`src/rtl/uart_rx_cfg.sv`:
```
// rtl/uart_rx_cfg.sv - configurable UART receiver with 3-sample majority voting and error flags
module uart_rx_cfg #(
    parameter int ClkFreq    = 10_000_000,
    parameter int BaudRate   = 115200,
    parameter int DataBits   = 8,
    parameter int ParityMode = 0,
    parameter int StopBits   = 1
) (
    input  logic                i_clk,
    input  logic                i_rst_n,
    input  logic                i_rx,
    output logic                o_rx_valid,
    input  logic                i_rx_ready,
    output logic [DataBits-1:0] o_rx_data,
    output logic                o_parity_err,
    output logic                o_frame_err,
    output logic                o_overrun,
    output logic                o_break
);

    localparam int BaudsPerBit = ClkFreq / BaudRate;
    localparam int H           = BaudsPerBit / 2;
    localparam int CntW        = $clog2(BaudsPerBit);
    localparam int IdxW        = $clog2(DataBits);

    if (BaudsPerBit < 8) begin : g_bad_baud
        $error("uart_rx_cfg: ClkFreq/BaudRate must be at least 8");
    end
    if (DataBits < 5 || DataBits > 9) begin : g_bad_width
        $error("uart_rx_cfg: DataBits must be in 5..9");
    end
    if (ParityMode < 0 || ParityMode > 2) begin : g_bad_parity
        $error("uart_rx_cfg: ParityMode must be 0, 1 or 2");
    end
    if (StopBits < 1 || StopBits > 2) begin : g_bad_stop
        $error("uart_rx_cfg: StopBits must be 1 or 2");
    end

    typedef enum logic [2:0] {
        S_IDLE,
        S_START,
        S_DATA,
        S_PARITY,
        S_STOP1,
        S_STOP2,
        S_DONE
    } state_t;

    state_t              state;
    state_t              state_nxt;
    logic                sync1;
    logic                rx_s;
    logic                rx_prev;
    logic [CntW-1:0]     cnt;
    logic [IdxW-1:0]     idx;
    logic [DataBits-1:0] shreg;
    logic                samp_a;
    logic                samp_b;
    logic                par_bit;
    logic                stop1_bit;
    logic                stop_err;

    logic start_edge;
    logic wrap;
    logic vote_now;
    logic vote;
    logic last_bit;
    logic par_calc;
    logic par_err;
    logic brk_cond;

    assign start_edge = rx_prev & ~rx_s;
    assign wrap       = (cnt == CntW'(BaudsPerBit - 1));
    assign vote_now   = (cnt == CntW'(H + 1));
    // Third sample is the live synchronised line on the H+1 cycle.
    assign vote       = (samp_a & samp_b) | (samp_a & rx_s) | (samp_b & rx_s);
    assign last_bit   = (idx == IdxW'(DataBits - 1));
    assign par_calc   = (^shreg) ^ par_bit;
    assign par_err    = (ParityMode == 1) ? par_calc :
                        (ParityMode == 2) ? ~par_calc : 1'b0;
    assign brk_cond   = (shreg == '0) && ((ParityMode == 0) || !par_bit) && !stop1_bit;

    // Two-flop synchroniser plus one history flop for falling-edge detection.
    always_ff @(posedge i_clk) begin
        if (!i_rst_n) begin
            sync1   <= 1'b1;
            rx_s    <= 1'b1;
            rx_prev <= 1'b1;
        end else begin
            sync1   <= i_rx;
            rx_s    <= sync1;
            rx_prev <= rx_s;
        end
    end

    // Frame state register.
    always_ff @(posedge i_clk) begin
        if (!i_rst_n) begin
            state <= S_IDLE;
        end else begin
            state <= state_nxt;
        end
    end

    // Frame sequencing: bit boundaries on counter wrap, decisions on the vote cycle.
    always_comb begin
        state_nxt = state;
        case (state)
            S_IDLE:   if (start_edge) state_nxt = S_START;
            S_START: begin
                if (vote_now && vote) state_nxt = S_IDLE;
                else if (wrap)        state_nxt = S_DATA;
            end
            S_DATA:   if (wrap && last_bit) state_nxt = (ParityMode != 0) ? S_PARITY : S_STOP1;
            S_PARITY: if (wrap) state_nxt = S_STOP1;
            S_STOP1: begin
                if (StopBits == 1) begin
                    if (vote_now) state_nxt = S_DONE;
                end else if (wrap) begin
                    state_nxt = S_STOP2;
                end
            end
            S_STOP2:  if (vote_now) state_nxt = S_DONE;
            S_DONE:   state_nxt = S_IDLE;
            default:  state_nxt = S_IDLE;
        endcase
    end

    // Baud counter, vote samples and per-frame capture of data, parity and stop bits.
    always_ff @(posedge i_clk) begin
        if (!i_rst_n) begin
            cnt       <= '0;
            idx       <= '0;
            shreg     <= '0;
            samp_a    <= 1'b1;
            samp_b    <= 1'b1;
            par_bit   <= 1'b0;
            stop1_bit <= 1'b1;
            stop_err  <= 1'b0;
        end else begin
            if (state == S_IDLE) cnt <= '0;
            else                 cnt <= wrap ? '0 : cnt + CntW'(1);
            if (cnt == CntW'(H - 1)) samp_a <= rx_s;
            if (cnt == CntW'(H))     samp_b <= rx_s;
            case (state)
                S_IDLE: begin
                    idx      <= '0;
                    stop_err <= 1'b0;
                end
                S_DATA: begin
                    // LSB arrives first, so after DataBits shifts bit 0 holds the first data bit.
                    if (vote_now) shreg <= {vote, shreg[DataBits-1:1]};
                    if (wrap)     idx   <= idx + IdxW'(1);
                end
                S_PARITY: if (vote_now) par_bit <= vote;
                S_STOP1: begin
                    if (vote_now) begin
                        stop1_bit <= vote;
                        if (!vote) stop_err <= 1'b1;
                    end
                end
                S_STOP2: if (vote_now && !vote) stop_err <= 1'b1;
                default: ;
            endcase
        end
    end

    // Holding register with break/overrun arbitration and valid/ready handshake.
    always_ff @(posedge i_clk) begin
        if (!i_rst_n) begin
            o_rx_valid   <= 1'b0;
            o_rx_data    <= '0;
            o_parity_err <= 1'b0;
            o_frame_err  <= 1'b0;
            o_overrun    <= 1'b0;
            o_break      <= 1'b0;
        end else begin
            o_overrun <= 1'b0;
            o_break   <= 1'b0;
            if (o_rx_valid && i_rx_ready) o_rx_valid <= 1'b0;
            if (state == S_DONE) begin
                if (brk_cond) begin
                    o_break <= 1'b1;
                end else if (o_rx_valid && !i_rx_ready) begin
                    o_overrun <= 1'b1;
                end else begin
                    o_rx_valid   <= 1'b1;
                    o_rx_data    <= shreg;
                    o_parity_err <= par_err;
                    o_frame_err  <= stop_err;
                end
            end
        end
    end

endmodule

```
`config.mk`:
```
export PLATFORM = asap7
export DESIGN_NAME = uart_rx_cfg
export DESIGN_NICKNAME = d
export VERILOG_FILES = /design/src/rtl/uart_rx_cfg.sv
export SDC_FILE = /design/constraint.sdc
export NUM_CORES = 1
export LEC_CHECK = 0
export BUFFER_PORTS_ARGS = -buffer_cell BUFx2_ASAP7_75t_R
export CORE_MARGIN = 1.2
export CORE_UTILIZATION = 55
export CORNER = TC
export CTS_CLUSTER_SIZE = 12
export DETAILED_ROUTE_END_ITERATION = 8
export PLACE_DENSITY_LB_ADDON = 0.05
export SLEW_MARGIN = 5
export SYNTH_ARGS = -nofsm -noshare
export SYNTH_HDL_FRONTEND = slang
export SYNTH_SLANG_ARGS = --single-unit
export TNS_END_PERCENT = 30
```
`constraint.sdc`:
```
# times in ps, capacitances in fF
create_clock -name i_clk -period 580 [get_ports i_clk]
set_input_delay 58 -clock i_clk [delete_from_list [all_inputs] [get_ports i_clk]]
set_output_delay 58 -clock i_clk [all_outputs]
set_load 1 [all_outputs]
```
# Word level (Yosys, flattened, before mapping)
# Index checks and enable logic that the tools add are counted.
# word_totals
out_inout_bits	13
mem_bits_ro	0
latchBits	0
register_bits	40
ram_bits	0
memories	0
# op_classes
magnitude_cmp	0
multipliers	0
n_addsub	2
mux	19
n_eq_ne	20
n_reduce_logical	23
bitwise	11
shifts	0
div	0
# op_table
cell	count
== test 7 x 6 -> 1 bit (second input constant)	3
2-to-1 mux 3 bit	7
one-hot mux 3 bit (5 select lines)	1
inequality test 2 bit (second input constant)	7
== test 3 bit (second input constant)	4
2-to-1 mux 1 bit	9
zero test 8 bit	1
AND reduction 2 bit	4
adder 7 x 1 -> 7 bit (second input constant)	1
== test 7 bit (second input constant)	1
== test 3 x 2 -> 1 bit (second input constant)	2
logical AND 1 bit	6
one-hot mux 3 bit (2 select lines)	1
OR reduction 3 bit	2
inverter 1 bit	5
AND reduction 5 bit	1
bitwise AND 1 bit	4
AND reduction 4 bit	1
adder 3 x 1 -> 3 bit (second input constant)	1
== test 3 x 1 -> 1 bit (second input constant)	1
zero test 1 bit	3
zero test 3 bit	1
inequality test 3 bit (second input constant)	1
one-hot mux 1 bit (3 select lines)	1
other kinds (6)	7

# Longest topological paths before layout
# Gate-level depths: netlist (run 1).
# logic_depth
depth_word	7
mapped_depth	9
ltp_nobuf	6

# Worst setup path before layout (run 1)
# Ideal clock, no wire load.
# synth_timing
kind	register to register
startpoint	reg shreg[3]
endpoint	reg o_rx_data[6]
arrival_ps	244.5
stages_incl_launch_ff	9
required_ps	559.9
slack_ps	315.4
n_path_buf	2
path_cell_list	DFFHQNx1 AND4x1 AND4x1 NOR2x1 OA21x2 BUFx12f BUFx12f NAND2x1 OA211x2
# synth_via
elab_chain_cells	4
# synth_lines
item	line_no	source
start: declaration	56	logic [DataBits-1:0] shreg;
start signal: assignment	152	if (vote_now) shreg <= {vote, shreg[DataBits-1:1]};
zero test 8 bit	81	assign brk_cond = (shreg == '0) && ((ParityMode == 0) || !par_bit) && !stop1_bit;
logical AND 1 bit	81	
inverter 1 bit (no source line)	n/a	
AND reduction 3 bit (no source line)	n/a	
end signal: assignment	188	o_rx_data <= shreg;
end: declaration	14	output logic [DataBits-1:0] o_rx_data,
# Every way passes these cells.
# A chain may end at the register's enable or synchronous reset.

# Worst setup path in the final report (run 1)
# layout_timing
startpoint	reg state[1]
endpoint	reg shreg[7]
# layout_via
elab_chain_cells	2
# layout_lines
item	line_no	source
start: declaration	49	state_t state;
start signal: assignment	101	state <= state_nxt;
== test 3 x 2 -> 1 bit	145	case (state)
AND reduction 2 bit (no source line)	n/a	
# Every way passes these cells.

==> impl_metrics.csv, run 1 <==
group,metric,value,unit
yosys,synth_nets,214,
timing,max_freq,3.37,GHz
yosys,netlist-cell-type-count,27,
floorplanning,core_area,47.0,µm²
floorplanning,start_util,57.7,%
clock_tree,cts_tree,"built",
clock_tree,hold_buffers,0,
timing,final_max_slew_viol_count,0,
timing,slew_headroom,60.5,%
final_layout,final_common_cell,"DFFHQNx1",
drt,topRoutingLayerUsed,"M5",
critical_path,arrival,337,ps
min_path,holdCritPathClass,"input pin to register",
drt,ant_nets,0,
clock_tree,clk_path_buf_depth,2,
timing,setup_viol,0,
clock_tree,ctsResizeCount,0,
final_layout,postLayoutCoreUtil,61.4,%
status,status,"complete, no violations",
global_route,grt.overflow.total,0,
drt,wl_m2,156,µm
critical_path,cp_data_required_time,620,ps
timing,clock_skew,5.19,ps
job,maxCapViolations,0,
global_route,track_usage,5.54,%
drt,wl_m3,178,µm
final_layout,nets,223,
timing,hold_viol,0,
timing,worstMarginPinSlew,126,ps
floorplanning,pin_count,17,
placement,dpl_cell_area,28.1,µm²
final_layout,drive_above_1_share,30.9,%
drt,firstDrtPassIters,2,
placement,hpwl,272,µm
pwr,p_leak,27.2,nW
global_route,grt_pass1_vias,1570,
drt,vias,1617,
drt,wl_m4,21,µm
timing,tns,0,ps
critical_path,cp_slowest_cell,"DFFHQNx1",
yosys,synth_area,27.1,µm²
placement,portBuffers,15,
floorplanning,rows,25,
global_route,grt_pass1_wl,647,µm
timing,grt_setup_unrepaired,"false",
global_route,grt_start_max_net_pins,34,
floorplanning,die-height,9.43,µm
clock_tree,clk_latency,53,ps
critical_path,end_kind,"register",
critical_path,worst_path_largest_cell_delay,93,ps
yosys,syn_avg_cell_area,0.129,µm²
critical_path,start_kind,"register",
timing,post-route-period-util,51.2,%
yosys,ys_ff_latch,40,
yosys,yosys_warnings,1,
clock_tree,htreeDepth,2,
final_layout,antennaDiodeCount,0,
drt,drc,0,
clock_tree,postCtsSetupRepairBufs,0,
placement,dpl_worst_slack,286,ps
critical_path,critPathKind,"register to register",
critical_path,cp_max_fo,16,
critical_path,path_buf_inv,1,
drt,drt_iter0_drc,12,
pwr,worst_ir_drop_vdd,1.52,mV
drt,routedWlPerCell,1.35,µm
placement,gp_congestion,0.529,
final_layout,syn_to_final_growth,6.28,%
critical_path,path_cells,"INVx1 -> AND2x4 -> AND3x1 -> OA211x2",
yosys,yosysSeqAreaShare,43.0,%
pwr,power_density,5750,mW/mm²
critical_path,critical_path.top_delay_family,"simple AND/OR/NAND/NOR gates",
timing,worst_slack,283,ps
final_layout,stdcell_area,28.9,µm²
clock_tree,clkSlewWorstSetupHoldPaths,34,ps
final_layout,mostFrequentLayoutCells,"DFFHQNx1 (40), INVx1 (35), NAND2x1 (25)",
drt,wl,365,µm
floorplanning,die_w,9.43,µm
yosys,synthCells,210,
floorplanning,fp.dieArea,88.8,µm²
drt,vias_per_cell,5.99,
clock_tree,clkSinkCount,40,
clock_tree,clock-root-buffer,"BUFx2",
clock_tree,numCtsBuffers,5,
timing,finalCriticalPeriod,297,ps
[area by class of cell]
type	instances	area (µm²)
clock inverters	1	0.0729
clock buffers	7	0.642
tie cells	1	0.0437
flip-flops and latches	40	11.7
well taps	50	1.46
multi-input cells	121	12.3
inverters	35	1.53
repair buffers	15	1.09
fillers	245	18.2
[path summary, 6_finish.rpt]
kind / startpoint / endpoint / slack, ps / cells past startpoint
worst max-delay path: state[1]$_SDFFE_PN0P_ / shreg[7]$_SDFFE_PN0P_ / 283 / 4
worst min-delay path: i_rx / sync1$_SDFF_PN1_ / 22 / 2
worst max register to register: state[1]$_SDFFE_PN0P_ / shreg[7]$_SDFFE_PN0P_ / 283 / 4
worst min register to register: sync1$_SDFF_PN1_ / rx_s$_SDFF_PN1_ / 46 / 1
[synth_stat cells, drive strengths merged]
library cell,count,share of area (%)
AND5,3,1.3
OA211,19,8.2
OA221,1,0.86
INV,35,5.6
NOR3,1,0.59
XNOR2,1,0.59
XOR2,1,0.59
OAI21,3,1.3
AND4,9,3.4
DFFHQN,40,43
AND3,11,3.5
AOI211,1,0.64
TIELO,1,0.16
AOI21,5,2.1
OA21,10,3.8
AO21,4,1.3
BUF,13,5.7
NOR2,7,2.3
OR2,3,0.97
MAJ,1,0.48
AND2,9,3.3
NAND2,25,8.1
OR3,7,2.3
[power by group]
group | switching, mW | total [mW] | internal (mW)
sequential | 0.00590 | 0.0912 | 0.0853
clock | 0.0260 | 0.0443 | 0.0184
combinational | 0.0154 | 0.0303 | 0.0149
total | 0.0473 | 0.166 | 0.119
[stage by stage]
step                cells  total power, mW  hold WS [ps]
floorplan             210            0.126          45.7
global placement      262            0.125          47.3
detailed placement    262            0.125          46.7
global route          270            0.171          17.2
finish                270            0.166          22.4
CTS                   270            0.166          20.6
[layer usage]
metal	vias to the layer above	global-route usage, %
M7	-	0
M5	0	1.83
M4	12	2.31
M1	709	-
M6	0	0
M3	55	11.2
M2	841	11.5
[state kept, by name (all words and copies together), names as in the netlist]
register	flops
o_overrun	1
o_frame_err	1
idx	3
shreg	8
rx_prev	1
state	3
stop1_bit	1
samp_a	1
o_rx_data	8
o_break	1
sync1	1
rx_s	1
cnt	7
o_rx_valid	1
stop_err	1
samp_b	1
[logic make-up (layout without fill, tap and decap cells)]
logic type | after synthesis | in the layout | synth area share (%)
simple gates | 75 | 75 | 25.7
buf+inv | 48 | 58 | 11.4
compound gates | 43 | 43 | 18.2
flops | 40 | 40 | 43.0
xor+xnor | 2 | 2 | 1.18
fa+ha+maj | 1 | 1 | 0.483
other cells | 1 | 1 | 0.161
Note: power is estimated with default switching activity, not from simulation.
==> inputs of run 2 (changes only) <==
- CORE_UTILIZATION: 55 -> 53
- clock period: 580 -> 240 ps (I/O delays scaled with it)
==> run 2 against run 1 <==
Against the previous run: the flow now finishes with violations (negative setup slack); clock power rose by 140%; first-iteration DRC count rose to 2.9 times the previous value; cell area rose by 18%; sequential share of layout area fell by 6.1 points; power rose to 2.7 times the previous value; critical path depth rose by 2; core utilization rose by 9.8 points; clock-buffer cell count did not move; sequential cell count did not move; worst hold slack got worse by 18 ps; via count rose by 21%; critical endpoint is now state[1]$_SDFFE_PN0P_; largest power group unchanged; highest routed layer unchanged.
==> impl_metrics.csv, run 2 (same netlist as run 1, synthesis figures left out) <==
group,metric,value,unit
pwr,power_density,13100,mW/mm²
global_route,grt.overflow.total,0,
drt,drt_iter0_drc,35,
final_layout,nets,274,
pwr,p_clk_share,24.4,%
placement,dpl_cell_area,31.5,µm²
pwr,power_switching_share,28.3,%
timing,max_freq,4.10,GHz
status,violations,"negative setup slack",
critical_path,worst_path_largest_cell_delay,73,ps
timing,final_max_slew_viol_count,0,
critical_path,cp_data_required_time,287,ps
clock_tree,clk_latency,54,ps
critical_path,critPathKind,"register to register",
timing,hold_ws,4.51,ps
drt,vias_per_cell,6.08,
drt,vias,1953,
global_route,grt_pass1_vias,1786,
final_layout,nFillCells,252,
critical_path,start_kind,"register",
status,status,"complete, but fails checks",
final_layout,postLayoutCoreUtil,71.2,%
final_layout,final_common_cell,"BUFx3",
floorplanning,fp.dieArea,91.3,µm²
global_route,track_usage,6.26,%
timing,clock_skew,5.29,ps
job,maxCapViolations,0,
clock_tree,clkSinkCount,40,
critical_path,end_kind,"register",
clock_tree,numCtsBuffers,5,
timing,post-route-period-util,102,%
global_route,grt_pass1_wl,731,µm
final_layout,top_regs,"o_rx_data: 8 flops, shreg: 8 flops, cnt: 7 flops",
drt,ant_nets,0,
critical_path,arrival,291,ps
clock_tree,cts_tree,"built",
floorplanning,core_area,47.7,µm²
timing,slew_headroom,73.1,%
floorplanning,start_util,56.9,%
timing,worstMarginPinSlew,86.2,ps
timing,hold_viol,0,
pwr,p_leak,38.2,nW
clock_tree,clk_path_buf_depth,2,
floorplanning,die-height,9.56,µm
critical_path,cp_common_cell,"OA211x2",
timing,tns,-8.46,ps
final_layout,antennaDiodeCount,0,
drt,wl,454,µm
placement,portBuffers,15,
pwr,p_seq_share,47.5,%
pwr,power_frac_comb,28.1,%
timing,finalCriticalPeriod,244,ps
clock_tree,htreeDepth,2,
pwr,worst_ir_drop_vdd,2.95,mV
pwr,net-switching-power,126,µW
final_layout,drive_above_1_share,46.5,%
critical_path,path_cells,"AND2x4 -> OA211x2 -> AOI21x1 -> OA221x2 -> OA211x2 -> OA21x2",
floorplanning,rows,25,
placement,dpl_worst_slack,-12.4,ps
placement,hpwl,332,µm
drt,drc,0,
clock_tree,clock-root-buffer,"BUFx2",
timing,grt_setup_unrepaired,"true",
placement,gp_congestion,0.536,
min_path,holdCritPathClass,"input pin to register",
timing,worst_slack,-3.81,ps
drt,firstDrtPassIters,4,
final_layout,syn_to_final_growth,25.2,%
timing,setup_viol,4,
clock_tree,clkSlewWorstSetupHoldPaths,37,ps
global_route,grt_start_max_net_pins,33,
critical_path,cp_max_fo,4,
final_layout,stdcell_area,34.0,µm²
drt,routedWlPerCell,1.41,µm
critical_path,cp_slowest_cell,"DFFHQNx1",
pwr,internal-power,319,µW
final_layout,mostFrequentLayoutCells,"BUFx3 (43), DFFHQNx1 (40), INVx1 (33)",
floorplanning,pin_count,17,
floorplanning,die_w,9.56,µm
## run 2: cell types whose count changed in the layout (fill, tap and decap cells not counted), sizes merged
cell	delta
BUF	+49
OA21	+2
## run 2: through the flow
| step | cells | power (mW) |
|---|---|---|
| floorplan | 210 | 0.305 |
| global placement | 299 | 0.328 |
| detailed placement | 299 | 0.328 |
| CTS | 311 | 0.430 |
| global route | 321 | 0.457 |
| finish | 321 | 0.445 |
## run 2: cell type report
type / instances / area [µm²] / share of cell area [%]
clock buffers: 7 / 0.642 / 1.89
repair buffers: 64 / 5.63 / 16.6
clock inverters: 1 / 0.0729 / 0.215
flip-flops and latches: 40 / 11.7 / 34.3
well taps: 50 / 1.46 / 4.29
multi-input cells: 123 / 12.9 / 38.0
inverters: 35 / 1.56 / 4.59
tie cells: 1 / 0.0437 / 0.129
## run 2: path summary, 6_finish.rpt
path | from | end | slack [ps] | depth (start not counted)
setup reg to reg | state[2]$_SDFFE_PN0P_ | state[1]$_SDFFE_PN0P_ | -4 | 6
hold / removal | i_rx | sync1$_SDFF_PN1_ | 5 | 3
hold reg to reg | sync1$_SDFF_PN1_ | rx_s$_SDFF_PN1_ | 46 | 1
setup / recovery | state[2]$_SDFFE_PN0P_ | state[1]$_SDFFE_PN0P_ | -4 | 6
## run 2: critical path, delay by kind of cell, from the launching register on
kind / cells / cell delay [ps]
AOI/OAI and AO/OA: 5 / 131
DFF: 1 / 72
and+or+nand+nor: 1 / 32
## run 2: repair_timing
item,in CTS,in global routing
gates resized for setup,0,9
gates cloned,2,1
setup buffers,0,8
hold buffers,2,1
endpoints found under the setup margin,12,21
hold endpoints to repair,2,1
pin swaps,0,12
## run 2: layer usage
layer  track usage [%]  wire length [µm]  vias up
M5                2.09                14        0
M1                   -                 -      816
M3                14.1               237       86
M4                1.96                31       20
M2                11.9               171     1031
M6                   0                 0        0
M7                   0                 0        -
## run 2: power groups by stage
stage | Sequential, mW | Clock [mW] | Combinational (mW)
3_5_place_dp | 0.221 | 0 | 0.108
6_report | 0.211 | 0.108 | 0.125
3_3_place_gp | 0.220 | 0 | 0.107
2_1_floorplan | 0.218 | 0 | 0.0869
5_1_grt | 0.212 | 0.115 | 0.131
4_1_cts | 0.211 | 0.109 | 0.109
